$ cat src/rtl/iram_loader.sv
// iram_loader
//   Assembles a byte stream into 32-bit little-endian words and writes them
//   into an instruction RAM, starting at a word address captured with start.
//   A flush ends the session, committing any partially filled word with
//   byte-lane enables for the lanes that were actually filled.
//
// Ports
//   clk_i, rst_i        clock, asynchronous active-high reset
//   start_i             begin a session (honoured only while idle)
//   base_addr_i         word address of the first word, captured with start_i
//   byte_valid_i        byte offered on byte_data_i
//   byte_data_i         byte of the program image
//   byte_ready_o        loader accepts a byte this cycle
//   flush_i             end of stream
//   wr_en_o             RAM write strobe (registered)
//   wr_addr_o           RAM word address (registered)
//   wr_data_o           RAM write data, zero when no write (registered)
//   wr_byte_en_o        RAM byte-lane enables, zero when no write (registered)
//   busy_o              session in progress
//   done_o              one-cycle pulse at session end
//   overflow_o          sticky: session reached capacity, further bytes refused
//   word_cnt_o          words written in the current or last session
module iram_loader #(
  parameter int XLEN      = 32,
  parameter int MAX_WORDS = 8192
) (
  input  logic            clk_i,
  input  logic            rst_i,
  input  logic            start_i,
  input  logic [XLEN-1:0] base_addr_i,
  input  logic            byte_valid_i,
  input  logic [7:0]      byte_data_i,
  output logic            byte_ready_o,
  input  logic            flush_i,
  output logic            wr_en_o,
  output logic [XLEN-1:0] wr_addr_o,
  output logic [XLEN-1:0] wr_data_o,
  output logic [3:0]      wr_byte_en_o,
  output logic            busy_o,
  output logic            done_o,
  output logic            overflow_o,
  output logic [XLEN-1:0] word_cnt_o
);

  typedef enum logic [1:0] {S_IDLE, S_LOAD, S_FLUSH, S_DONE} state_t;

  localparam logic [XLEN-1:0] MaxWordsW = XLEN'(MAX_WORDS);

  state_t          state_q, state_d;
  logic [XLEN-1:0] addr_q, addr_d;
  logic [1:0]      lane_q, lane_d;
  logic [23:0]     buf_q, buf_d;
  logic [XLEN-1:0] cnt_q, cnt_d;
  logic            ovf_q, ovf_d;
  logic            wr_en_q, wr_en_d;
  logic [XLEN-1:0] wr_addr_q, wr_addr_d;
  logic [XLEN-1:0] wr_data_q, wr_data_d;
  logic [3:0]      wr_be_q, wr_be_d;
  logic            byte_ready;
  logic            byte_accept;

  assign byte_ready  = (state_q == S_LOAD) && !ovf_q;
  assign byte_accept = byte_ready && byte_valid_i;

  always_comb begin
    state_d   = state_q;
    addr_d    = addr_q;
    lane_d    = lane_q;
    buf_d     = buf_q;
    cnt_d     = cnt_q;
    ovf_d     = ovf_q;
    wr_en_d   = 1'b0;
    wr_addr_d = wr_addr_q;
    wr_data_d = '0;
    wr_be_d   = 4'b0000;

    case (state_q)
      S_IDLE: begin
        if (start_i) begin
          state_d = S_LOAD;
          addr_d  = base_addr_i;
          lane_d  = 2'd0;
          buf_d   = '0;
          cnt_d   = '0;
          ovf_d   = 1'b0;
        end
      end

      S_LOAD: begin
        if (byte_accept) begin
          if (lane_q == 2'd3) begin
            // Lane 3 completes the word; the write leaves on the next edge
            // while lane 0 of the following word is already free.
            wr_en_d   = 1'b1;
            wr_addr_d = addr_q;
            wr_data_d = XLEN'({byte_data_i, buf_q});
            wr_be_d   = 4'b1111;
            addr_d    = addr_q + XLEN'(1);
            cnt_d     = cnt_q + XLEN'(1);
            lane_d    = 2'd0;
            buf_d     = '0;
            if (cnt_d == MaxWordsW) ovf_d = 1'b1;
          end else begin
            case (lane_q)
              2'd0:    buf_d[7:0]   = byte_data_i;
              2'd1:    buf_d[15:8]  = byte_data_i;
              default: buf_d[23:16] = byte_data_i;
            endcase
            lane_d = lane_q + 2'd1;
          end
        end
        // A byte taken in the same cycle is already packed above, so the
        // flush sees the updated lane index.
        if (flush_i) state_d = S_FLUSH;
      end

      S_FLUSH: begin
        // Unfilled lanes of buf_q are still zero from the last clear.
        if (lane_q != 2'd0 && !ovf_q) begin
          wr_en_d   = 1'b1;
          wr_addr_d = addr_q;
          wr_data_d = XLEN'({8'h00, buf_q});
          case (lane_q)
            2'd1:    wr_be_d = 4'b0001;
            2'd2:    wr_be_d = 4'b0011;
            default: wr_be_d = 4'b0111;
          endcase
          addr_d = addr_q + XLEN'(1);
          cnt_d  = cnt_q + XLEN'(1);
          if (cnt_d == MaxWordsW) ovf_d = 1'b1;
        end
        lane_d  = 2'd0;
        buf_d   = '0;
        state_d = S_DONE;
      end

      S_DONE: state_d = S_IDLE;

      default: state_d = S_IDLE;
    endcase
  end

  always_ff @(posedge clk_i or posedge rst_i) begin
    if (rst_i) begin
      state_q   <= S_IDLE;
      addr_q    <= '0;
      lane_q    <= 2'd0;
      buf_q     <= '0;
      cnt_q     <= '0;
      ovf_q     <= 1'b0;
      wr_en_q   <= 1'b0;
      wr_addr_q <= '0;
      wr_data_q <= '0;
      wr_be_q   <= 4'b0000;
    end else begin
      state_q   <= state_d;
      addr_q    <= addr_d;
      lane_q    <= lane_d;
      buf_q     <= buf_d;
      cnt_q     <= cnt_d;
      ovf_q     <= ovf_d;
      wr_en_q   <= wr_en_d;
      wr_addr_q <= wr_addr_d;
      wr_data_q <= wr_data_d;
      wr_be_q   <= wr_be_d;
    end
  end

  assign byte_ready_o = byte_ready;
  assign wr_en_o      = wr_en_q;
  assign wr_addr_o    = wr_addr_q;
  assign wr_data_o    = wr_data_q;
  assign wr_byte_en_o = wr_be_q;
  assign busy_o       = (state_q != S_IDLE);
  assign done_o       = (state_q == S_DONE);
  assign overflow_o   = ovf_q;
  assign word_cnt_o   = cnt_q;

endmodule
$ cat config.mk
export PLATFORM = asap7
export DESIGN_NAME = iram_loader
export DESIGN_NICKNAME = d
export VERILOG_FILES = /design/src/rtl/iram_loader.sv
export SDC_FILE = /design/constraint.sdc
export NUM_CORES = 1
export LEC_CHECK = 0
export ABC_AREA = 1
export BUFFER_PORTS_ARGS = -buffer_cell BUFx2_ASAP7_75t_R
export CORE_UTILIZATION = 53
export CORNER = TC
export CTS_CLUSTER_SIZE = 40
export DETAILED_ROUTE_END_ITERATION = 16
export GPL_ROUTABILITY_DRIVEN = 1
export HOLD_SLACK_MARGIN = 12.0
export PLACE_DENSITY_LB_ADDON = 0.1
export SYNTH_ARGS = -nofsm -noshare
export SYNTH_HDL_FRONTEND = slang
export SYNTH_SLANG_ARGS = --single-unit
$ cat constraint.sdc
# times in ps, capacitances in fF
create_clock -name clk_i -period 1530 [get_ports clk_i]
set_input_delay 306 -clock clk_i [delete_from_list [all_inputs] [get_ports clk_i]]
set_output_delay 306 -clock clk_i [all_outputs]
set_load 0.5 [all_outputs]
$ cat asap7_excerpts/config.mk
# Some lines of asap7/config.mk
# A value set with ?= is a default, which the design's own settings replace.
export DONT_USE_CELLS          = *x1p*_ASAP7* *xp*_ASAP7*
export DONT_USE_CELLS          += SDF* ICG*
export PLACE_DENSITY ?= 0.60
export MIN_ROUTING_LAYER       ?= M2
export MIN_CLK_ROUTING_LAYER   ?= M4
export MAX_ROUTING_LAYER       ?= M7
$ cat asap7_excerpts/tech.lef
# Some lines of asap7/lef/asap7_tech_1x_201209.lef
LAYER M2
  TYPE ROUTING ;
  DIRECTION HORIZONTAL ;
  WIDTH 0.018 ;
  PITCH 0.045 0.036 ;
END M2
LAYER M3
  TYPE ROUTING ;
  DIRECTION VERTICAL ;
  PITCH 0.036 ;
  WIDTH 0.018 ;
END M3
LAYER M4
  TYPE ROUTING ;
  DIRECTION HORIZONTAL ;
  PITCH 0.048 ;
  WIDTH 0.024 ;
END M4
LAYER M5
  TYPE ROUTING ;
  DIRECTION VERTICAL ;
  PITCH 0.048 ;
  WIDTH 0.024 ;
END M5
LAYER M6
  TYPE ROUTING ;
  DIRECTION HORIZONTAL ;
  PITCH 0.064 ;
  WIDTH 0.032 ;
END M6
LAYER M7
  TYPE ROUTING ;
  DIRECTION VERTICAL ;
  PITCH 0.064 ;
  WIDTH 0.032 ;
  TYPE ROUTING ;
  DIRECTION VERTICAL ;
END M7
# Some lines of asap7/lef/asap7sc7p5t_28_R_1x_220121a.lef
SITE asap7sc7p5t
  CLASS CORE ;
  SIZE 0.054 BY 0.270 ;
END asap7sc7p5t
$ cat asap7_excerpts/setRC.tcl
# Some lines of asap7/setRC.tcl
# kohm/um and fF/um, for estimates until the routed wires are extracted.
set_layer_rc -layer M2 -resistance 4.62311E-02 -capacitance 1.84542E-01
set_layer_rc -layer M3 -resistance 3.63251E-02 -capacitance 1.53955E-01
set_layer_rc -layer M4 -resistance 2.03083E-02 -capacitance 1.89434E-01
set_layer_rc -layer M5 -resistance 1.93005E-02 -capacitance 1.71593E-01
set_layer_rc -layer M6 -resistance 1.18619E-02 -capacitance 1.76146E-01
set_layer_rc -layer M7 -resistance 1.25311E-02 -capacitance 1.47030E-01
set_wire_rc -signal -resistance 3.23151E-02 -capacitance 1.73323E-01
set_wire_rc -clock -resistance 5.13971E-02 -capacitance 1.44549E-01
$ cat asap7_excerpts/cells.lib
/* Excerpt of the cell library that the flow read, with its values unchanged. Cells: for some kinds
   of gate, the type with the most instances after synthesis (run 1). Some cells of the worst setup
   path after synthesis (run 1) are included. Some of that path's arcs have their delay table, in
   full. Further tables are examples, with their first few index points only. Units and nominal
   conditions, the same in each file, are given once. Other cells, attributes and tables are
   omitted. */
/* asap7/lib/NLDM/asap7sc7p5t_INVBUF_RVT_TT_nldm_220122.lib.gz */
library (asap7sc7p5t_INVBUF_RVT_TT_nldm_211120) {
  delay_model : table_lookup;
  capacitive_load_unit (1,ff);
  leakage_power_unit : "1pW";
  time_unit : "1ps";
  voltage_unit : "1V";
  input_threshold_pct_fall : 50;
  input_threshold_pct_rise : 50;
  nom_temperature : 25;
  nom_voltage : 0.7;
  output_threshold_pct_fall : 50;
  output_threshold_pct_rise : 50;
  slew_lower_threshold_pct_fall : 10;
  slew_lower_threshold_pct_rise : 10;
  slew_upper_threshold_pct_fall : 90;
  slew_upper_threshold_pct_rise : 90;
  operating_conditions (PVT_0P7V_25C) {
    process : 1;
    temperature : 25;
    voltage : 0.7;
  }
  cell (INVx1_ASAP7_75t_R) {
    area : 0.04374;
    leakage_power () {
      value : 51.1588;
    }
    pin (Y) {
      direction : output;
      function : "!A";
    }
    pin (A) {
      direction : input;
      capacitance : 0.619928;
    }
  }
}
/* asap7/lib/NLDM/asap7sc7p5t_SEQ_RVT_TT_nldm_220123.lib */
library (asap7sc7p5t_SEQ_RVT_TT_nldm_220123) {
  power_lut_template (passive_power_template_7x1) {
    variable_1 : input_transition_time;
  }
  cell (DFFASRHQNx1_ASAP7_75t_R) {
    area : 0.37908;
    leakage_power () {
      value : 288.555;
    }
    pin (QN) {
      direction : output;
      function : "IQN";
    }
    pin (CLK) {
      direction : input;
      capacitance : 0.462899;
      internal_power () {
        when : "(!D * !RESETN * !SETN * !QN)";
        rise_power (passive_power_template_7x1) {
          index_1 ("5, 10");
          values ( \
            "0.267014, 0.264108" \
          );
        }
      }
    }
    pin (D) {
      direction : input;
      capacitance : 0.561679;
    }
    pin (RESETN) {
      direction : input;
      capacitance : 0.73979;
    }
    pin (SETN) {
      direction : input;
      capacitance : 1.07945;
    }
    ff (IQN,IQNN) {
      clear : "!SETN";
      clocked_on : "CLK";
      next_state : "!D";
      preset : "!RESETN";
    }
  }
}
/* asap7/lib/NLDM/asap7sc7p5t_SIMPLE_RVT_TT_nldm_211120.lib.gz */
library (asap7sc7p5t_SIMPLE_RVT_TT_nldm_211120) {
  lu_table_template (delay_template_7x7_x1) {
    variable_1 : input_net_transition;
    variable_2 : total_output_net_capacitance;
  }
  cell (AND2x2_ASAP7_75t_R) {
    area : 0.08748;
    pin (Y) {
      direction : output;
      function : "(A * B)";
      timing () {
        related_pin : "B";
        timing_sense : positive_unate;
        timing_type : combinational;
        cell_rise (delay_template_7x7_x1) {
          index_1 ("5, 10, 20, 40, 80, 160, 320");
          index_2 ("1.44, 2.88, 5.76, 11.52, 23.04, 46.08, 92.16");
          values ( \
            "19.3874, 22.9997, 29.2926, 41.028, 63.9819, 109.645, 200.823", \
            "21.042, 24.6474, 30.9179, 42.684, 65.5665, 111.298, 202.421", \
            "24.0901, 27.6689, 33.958, 45.7099, 68.6626, 114.338, 205.529", \
            "29.1856, 32.8519, 39.2134, 50.9233, 73.883, 119.549, 210.757", \
            "35.9253, 39.6315, 46.0417, 57.8838, 80.9535, 126.654, 217.862", \
            "44.7857, 48.6958, 55.1477, 66.9493, 90.0904, 136.087, 227.247", \
            "55.5272, 59.9823, 66.7524, 78.5316, 101.355, 147.208, 238.648" \
          );
        }
      }
    }
    pin (A) {
      direction : input;
      capacitance : 0.483326;
    }
    pin (B) {
      direction : input;
      capacitance : 0.526322;
    }
  }
  cell (NOR2x1_ASAP7_75t_R) {
    area : 0.08748;
    leakage_power () {
      value : 82.0628;
    }
    pin (Y) {
      direction : output;
      function : "(!A * !B)";
    }
    pin (A) {
      direction : input;
      capacitance : 1.00136;
    }
    pin (B) {
      direction : input;
      capacitance : 1.01718;
    }
  }
  cell (OR3x1_ASAP7_75t_R) {
    area : 0.08748;
    pin (Y) {
      direction : output;
      function : "(A) + (B) + (C)";
      timing () {
        related_pin : "A";
        timing_sense : positive_unate;
        timing_type : combinational;
        cell_fall (delay_template_7x7_x1) {
          index_1 ("5, 10, 20, 40, 80, 160, 320");
          index_2 ("0.72, 1.44, 2.88, 5.76, 11.52, 23.04, 46.08");
          values ( \
            "25.7458, 29.3404, 35.2803, 45.5561, 64.7056, 102.143, 176.808", \
            "26.7856, 30.3813, 36.3023, 46.604, 65.7187, 103.179, 177.828", \
            "29.6559, 33.2429, 39.1567, 49.4658, 68.614, 106.062, 180.722", \
            "35.1281, 38.7962, 44.7739, 55.0552, 74.2353, 111.694, 186.353", \
            "43.2963, 47.0516, 53.1983, 63.8639, 83.2008, 120.714, 195.362", \
            "55.0486, 59.0514, 65.3853, 75.8466, 95.5756, 133.269, 208.129", \
            "72.1277, 76.5694, 83.3569, 94.335, 113.851, 151.605, 226.904" \
          );
        }
      }
    }
    pin (A) {
      direction : input;
      capacitance : 0.591509;
    }
    pin (B) {
      direction : input;
      capacitance : 0.553062;
    }
    pin (C) {
      direction : input;
      capacitance : 0.553348;
    }
  }
}
=== Cells and area after synthesis (run 1), for the excerpt's cell types ===
{| class="wikitable"
|+ Cells by type
! cell type !! count !! area (sq um)
|-
| INVx1 || 162 || 7.086
|-
| DFFASRHQNx1 || 161 || 61.032
|-
| NOR2x1 || 123 || 10.760
|-
| OR3x1 || 30 || 2.624
|-
| AND2x2 || 25 || 2.187
|-
| types not in the excerpt (34) || 403 || 43.682
|-
| total || 904 || 127.371
|}

=== Slew, load and delay along the worst setup path after synthesis (run 1) ===
OpenSTA, ideal clock, no wires.

* Path type: input to register
* Arrival at the input port: 306.0 ps

{| class="wikitable"
|+ Arc by arc
! cell type !! pins !! transitions !! slew at the input (ps) !! load (fF) !! cell delay (ps)
|-
| AND2x2 || B to Y || rise to rise || 0.0 || 1.16 || 17.0
|-
| INVx1 || A to Y || rise to fall || 11.6 || 1.58 || 11.2
|-
| AND2x2 || A to Y || fall to fall || 13.4 || 1.76 || 23.7
|-
| INVx1 || A to Y || fall to rise || 11.2 || 2.15 || 14.9
|-
| AND2x4 || B to Y || rise to rise || 21.7 || 8.24 || 30.1
|-
| INVx1 || A to Y || rise to fall || 23.1 || 5.28 || 27.3
|-
| OR3x1 || A to Y || fall to fall || 38.6 || 1.25 || 37.4
|-
| OAI21x1 || B to Y || fall to rise || 16.1 || 0.56 || 8.7
|}

* Arrival time: 476.2 ps
* Required time: 1,502.4 ps
* Slack: 1,026.1 ps

==> flow_metrics.tcl, run 1 <==
set metrics [dict create \
    crit_path_top_delay_cell "INVx2" \
    status "completed" \
    drive_gt1_frac 0.235 \
    clk_pin_slew_worst_paths_ps 19 \
    grt_max_degree 97 \
    root_buffer "BUFx4" \
    wl_mm 2.54 \
    power_leakage_nw 100 \
    die_area_sq_um 306 \
    ir_drop_v 0.00164 \
    gr-total-overflow 0 \
    synth_commonest_cells "INVx1, DFFASRHQNx1, NOR2x1, NAND2x1, AO21x1" \
    wire_per_inst_um 1.91 \
    cp.arrival_ps 664 \
    layout_min_cycle_time_ps 605 \
    fmax_mhz 1650 \
    setup_viol_count_final 0 \
    worst_slew_pin_slew_ps 253 \
    postCtsSetupBuffers 0 \
    cts_hold_buf 0 \
    cts_tree "built" \
    synth-main-ff-cell "DFFASRHQNx1" \
    track_usage 0.102 \
    syn2layout_area_growth_pct 19.1 \
    antenna_cells 0 \
    start_util 0.536 \
    power_mw 0.554 \
    clk_latency_ps 85 \
    critical_path_class "primary input to flop" \
    crit_fanout 50 \
    portBuffers 149 \
    yosysTopAreaCellShare 0.479 \
    final-hold-violation-count 0 \
    yosys.cell_count.top_type "INVx1" \
    drc 0 \
    finalWorstSetupSlack_ps 925 \
    critPathLaunchType "primary input" \
    pwr-share-clk 0.193 \
    yosys.area.top_type "DFFASRHQNx1" \
    path_buf_inv 3 \
    fin_skew_ps 6.53 \
    io-pin-count 150 \
    netlist_instances 904 \
    clock-sinks 161 \
    cts_buffer_depth 2 \
    power_density_nw_per_um2 3650 \
    viasPerCell 6.57 \
    seqPwrFrac 0.343 \
    die_h_um 17.5 \
    critPathMaxStageDelay_ps 118 \
    gp_routability_congestion 0.561 \
    synth_area_sq_um 127 \
    synthTopCellsByArea "DFFASRHQNx1, NOR2x1, NAND2x1" \
    drv_slew 0 \
    post_dp_cell_area_sq_um 146 \
    hold_class "flop to flop" \
    die_x_um 17.5 \
    dr_total_vias 8732 \
    final.period_utilization 0.395 \
    switchingPower_mw 0.236 \
    syn_area_per_cell_sq_um 0.141 \
    grt_pass1_vias 8210 \
    ys_seq_area_frac 0.479 \
    place_ws_ps 847 \
    cts_max_level 4 \
    switching_share 0.425 \
    grt_pass1_wl_mm 4.06 \
    yosysWarnings 1 \
    antenna_left 0 \
    crit_chain "BUFx2, AND2x2, INVx1, AOI21x1, INVx2, OR3x1, XOR2x2, AO21x1" \
    drv_cap 0 \
    r2r_slack_ps 999 \
    final_area_sq_um 152 \
    ctsResizeCount 0 \
    numCtsBuffers 17 \
    rsz0062_at_grt "false" \
    combPwrFrac 0.464 \
    endpoint_kind "flop" \
    rows 57 \
    core-area_sq_um 238 \
    synthArstFlopShare 1.00 \
    nNetsFinal 1249 \
    cp_top_family "buffers and inverters" \
    worstPathRequired_ps 1589 \
    slew_headroom 0.211 \
    dp_hpwl_mm 1.87 \
    fin_tns_setup_ps 0 \
    p_int_mw 0.318 \
    drtIter0Drc 249 \
    drt-pass1-iter-count 4 \
    synth_cell_types 39 \
    synth-seq-cells 161 \
]
==> stage by stage <==
stage / cells / util / hold WS [ps]
final: 1330 / 0.638 / 57.1
after floorplan: 1064 / - / 56.7
after global routing: 1330 / 0.638 / 58.9
after CTS: 1330 / 0.638 / 58.0
after global placement: 1299 / 0.615 / 58.0
after detailed placement: 1299 / 0.615 / 58.6
==> registers in the layout (all words and copies together), names as in the netlist <==
name and count:
addr_q 32, buf_q 24, lane_q 2, overflow_o 1, state_q 2, word_cnt_o 32
wr_addr_o 32, wr_byte_en_o 4, wr_data_o 32
==> worst paths after layout <==
check | from | cells after the start | end
hold / removal | buf_q[8]$_DFFE_PP0P_ | 1 | wr_data_o[8]$_DFF_PP0_
setup / recovery | start_i | 8 | addr_q[8]$_DFFE_PP0P_
hold reg to reg | buf_q[8]$_DFFE_PP0P_ | 1 | wr_data_o[8]$_DFF_PP0_
min in group asynchronous | rst_i | 2 | wr_byte_en_o[2]$_DFF_PP0_
setup reg to reg | state_q[1]$_DFFE_PP0P_ | 8 | addr_q[8]$_DFFE_PP0P_
max in group asynchronous | rst_i | 3 | word_cnt_o[11]$_DFFE_PP0P_
==> cells by family after synthesis <==
family,count (synthesis),synth area share
AO/OA/AOI/OAI,193,0.167
buffers and inverters,202,0.0810
other,1,0.000343
AND/OR/NAND/NOR,328,0.248
flip-flops,161,0.479
XOR/XNOR,19,0.0240
==> per-layer routing <==
metal	wire [um]	vias up	track usage
M7	0	-	0
M6	0	0	0
M5	76	0	0.0248
M4	266	98	0.0382
M3	1290	490	0.211
M2	903	4840	0.229
M1	-	3304	-
==> power by group through the flow <==
stage / Sequential [mW] / Combinational, mW / Clock (mW)
6_report: 0.190 / 0.257 / 0.107
5_1_grt: 0.193 / 0.271 / 0.111
4_1_cts: 0.190 / 0.258 / 0.107
3_5_place_dp: 0.193 / 0.257 / 0
3_3_place_gp: 0.192 / 0.254 / 0
2_1_floorplan: 0.190 / 0.226 / 0
==> cell type report <==
class / count / area (sq um)
Tap cell: 114 / 3.32
Tie cell: 161 / 7.04
Multi-Input combinational cell: 540 / 56.0
Inverter: 171 / 7.67
Timing Repair Buffer: 152 / 11.2
Sequential cell: 161 / 61.0
Clock buffer: 19 / 3.65
Clock inverter: 12 / 1.84
Fill cell: 1388 / 86.0
==> placed cells by master (no fill, tap or decap), types with 15 or more instances in the layout <==
| cell | n |
|---|---|
| NAND2x1 | 82 |
| NOR2x1 | 123 |
| BUFx2 | 150 |
| DFFASRHQNx1 | 161 |
| BUFx10 | 17 |
| OAI21x1 | 49 |
| TIEHIx1 | 161 |
| AO32x1 | 18 |
| INVx1 | 161 |
| XOR2x2 | 17 |
| AO21x1 | 67 |
| AND2x2 | 25 |
| AND3x1 | 16 |
| OR3x1 | 30 |
| AO22x1 | 15 |
Note: power is estimated with default switching activity, not from simulation.
==> inputs of run 2 (changes only) <==
- CORE_UTILIZATION: 53 -> 52
- clock period: 1530 -> 530 ps (I/O delays scaled with it)
==> flow_metrics.tcl, run 2 (same netlist as run 1, synthesis figures left out) <==
set metrics [dict create \
    power_density_nw_per_um2 10600 \
    crit_chain "AND2x4, NAND2x2, NAND2x2, AOI21x1, BUFx3, AND2x4, INVx2, NAND2x1, OA21x2" \
    wire_per_inst_um 1.92 \
    hold_class "primary input to flop" \
    placed_cells 1302 \
    wl_mm 2.56 \
    finalNonFillerCells 1334 \
    fin_tns_setup_ps 0 \
    setup_viol_count_final 0 \
    grt_max_degree 96 \
    cts_max_level 4 \
    syn2layout_area_growth_pct 20.0 \
    final_cell_mix "INVx1, DFFASRHQNx1, TIEHIx1, BUFx2, NOR2x1" \
    endpoint_kind "flop" \
    drt-m2-wl_um 951 \
    ir_drop_v 0.00616 \
    rr_endpoint "addr_q[10]$_DFFE_PP0P_" \
    die_area_sq_um 312 \
    nNetsFinal 1252 \
    p_int_mw 0.931 \
    min_from "byte_data_i[7]" \
    grt_pass1_wl_mm 4.09 \
    antenna_cells 0 \
    fmax_mhz 2370 \
    seqPwrFrac 0.340 \
    drv_slew 0 \
    dr_total_vias 8652 \
    drive_gt1_frac 0.238 \
    drtIter0Drc 224 \
    rr_startpoint "state_q[1]$_DFFE_PP0P_" \
    clock-sinks 161 \
    hold_depth 2 \
    path_buf_inv 2 \
    clk_pin_slew_worst_paths_ps 20 \
    drc 0 \
    switching_share 0.424 \
    dp_hpwl_mm 1.91 \
    crit_path_top_delay_cell "DFFASRHQNx1" \
    finalWorstSetupSlack_ps 107 \
    antenna_left 0 \
    cts_hold_buf 0 \
    worstPathRequired_ps 594 \
    cts_buffer_depth 2 \
    rows 57 \
    worst_slew_pin_slew_ps 216 \
    wl_m3_mm 1.27 \
    postCtsSetupBuffers 0 \
    portBuffers 149 \
    critical_path_class "flop to flop" \
    place_ws_ps 116 \
    switchingPower_mw 0.686 \
    reg2reg_depth 9 \
    drt-pass1-iter-count 4 \
    viasPerCell 6.49 \
    cp.arrival_ps 487 \
    status "completed" \
    crit_fanout 31 \
    fin_skew_ps 7.18 \
    fill_cells 1404 \
    combPwrFrac 0.461 \
    ctsResizeCount 0 \
    cp_top_family "simple AND/OR/NAND/NOR gates" \
    gr-total-overflow 0 \
    gp_routability_congestion 0.571 \
    rsz0062_at_grt "false" \
    die_h_um 17.7 \
    die_x_um 17.7 \
    cts_tree "built" \
    root_buffer "BUFx4" \
    critPathLaunchType "flop" \
    start_util 0.530 \
    power_leakage_nw 101 \
    critPathMaxStageDelay_ps 87 \
    pwr-share-clk 0.200 \
    r2r_slack_ps 107 \
    clk_latency_ps 86 \
    core-area_sq_um 240 \
    route.m4.wl_um 249 \
    numCtsBuffers 17 \
    final.period_utilization 0.797 \
    drv_cap 0 \
    track_usage 0.103 \
    layout_min_cycle_time_ps 423 \
    min_to "wr_data_o[31]$_DFF_PP0_" \
    slew_headroom 0.325 \
    grt_pass1_vias 8244 \
    io-pin-count 150 \
    final-hold-violation-count 0 \
]
## run 2: stage by stage
stage / hold slack, ps / cell area, sq um / util / total power [mW]
after detailed placement: 58.3 / 147 / 0.611 / 1.31
after global routing: 34.9 / 153 / 0.637 / 1.68
final: 38.6 / 153 / 0.637 / 1.62
after global placement: 58.2 / 147 / 0.611 / 1.30
after floorplan: 56.7 / 134 / - / 1.20
after CTS: 37.2 / 153 / 0.637 / 1.63
## run 2: routing by layer
metal,up-vias,global-route usage
M2,4803,0.236
M6,0,0
M4,102,0.0355
M5,2,0.0265
M1,3311,-
M7,-,0
M3,434,0.208
## run 2: layout make-up
cell class | count | area (sq um) | area share
inverter | 171 | 7.67 | 0.0502
multi-input combinational | 540 | 56.0 | 0.366
tap | 114 | 3.32 | 0.0217
clock inverter | 13 | 2.49 | 0.0163
tie | 161 | 7.04 | 0.0461
sequential | 161 | 61.0 | 0.399
clock buffer | 19 | 3.75 | 0.0245
timing repair buffer | 155 | 11.6 | 0.0760
## run 2: worst max path at each step
stage / from / to / slack, ps / cells past startpoint
floorplan: rst_i / addr_q[0]$_DFFE_PP0P_ / 214 / 1
global placement: state_q[1]$_DFFE_PP0P_ / addr_q[10]$_DFFE_PP0P_ / 121 / 9
detailed placement: state_q[1]$_DFFE_PP0P_ / addr_q[10]$_DFFE_PP0P_ / 116 / 9
CTS: state_q[1]$_DFFE_PP0P_ / addr_q[10]$_DFFE_PP0P_ / 107 / 9
global route: state_q[1]$_DFFE_PP0P_ / addr_q[1]$_DFFE_PP0P_ / 92 / 9
finish: state_q[1]$_DFFE_PP0P_ / addr_q[10]$_DFFE_PP0P_ / 107 / 9
## run 2: power groups by stage
stage | combinational, mW | clock (mW) | sequential (mW)
6_report | 0.746 | 0.323 | 0.549
5_1_grt | 0.789 | 0.335 | 0.557
4_1_cts | 0.750 | 0.326 | 0.551
3_5_place_dp | 0.748 | 0 | 0.558
3_3_place_gp | 0.741 | 0 | 0.556
2_1_floorplan | 0.652 | 0 | 0.546
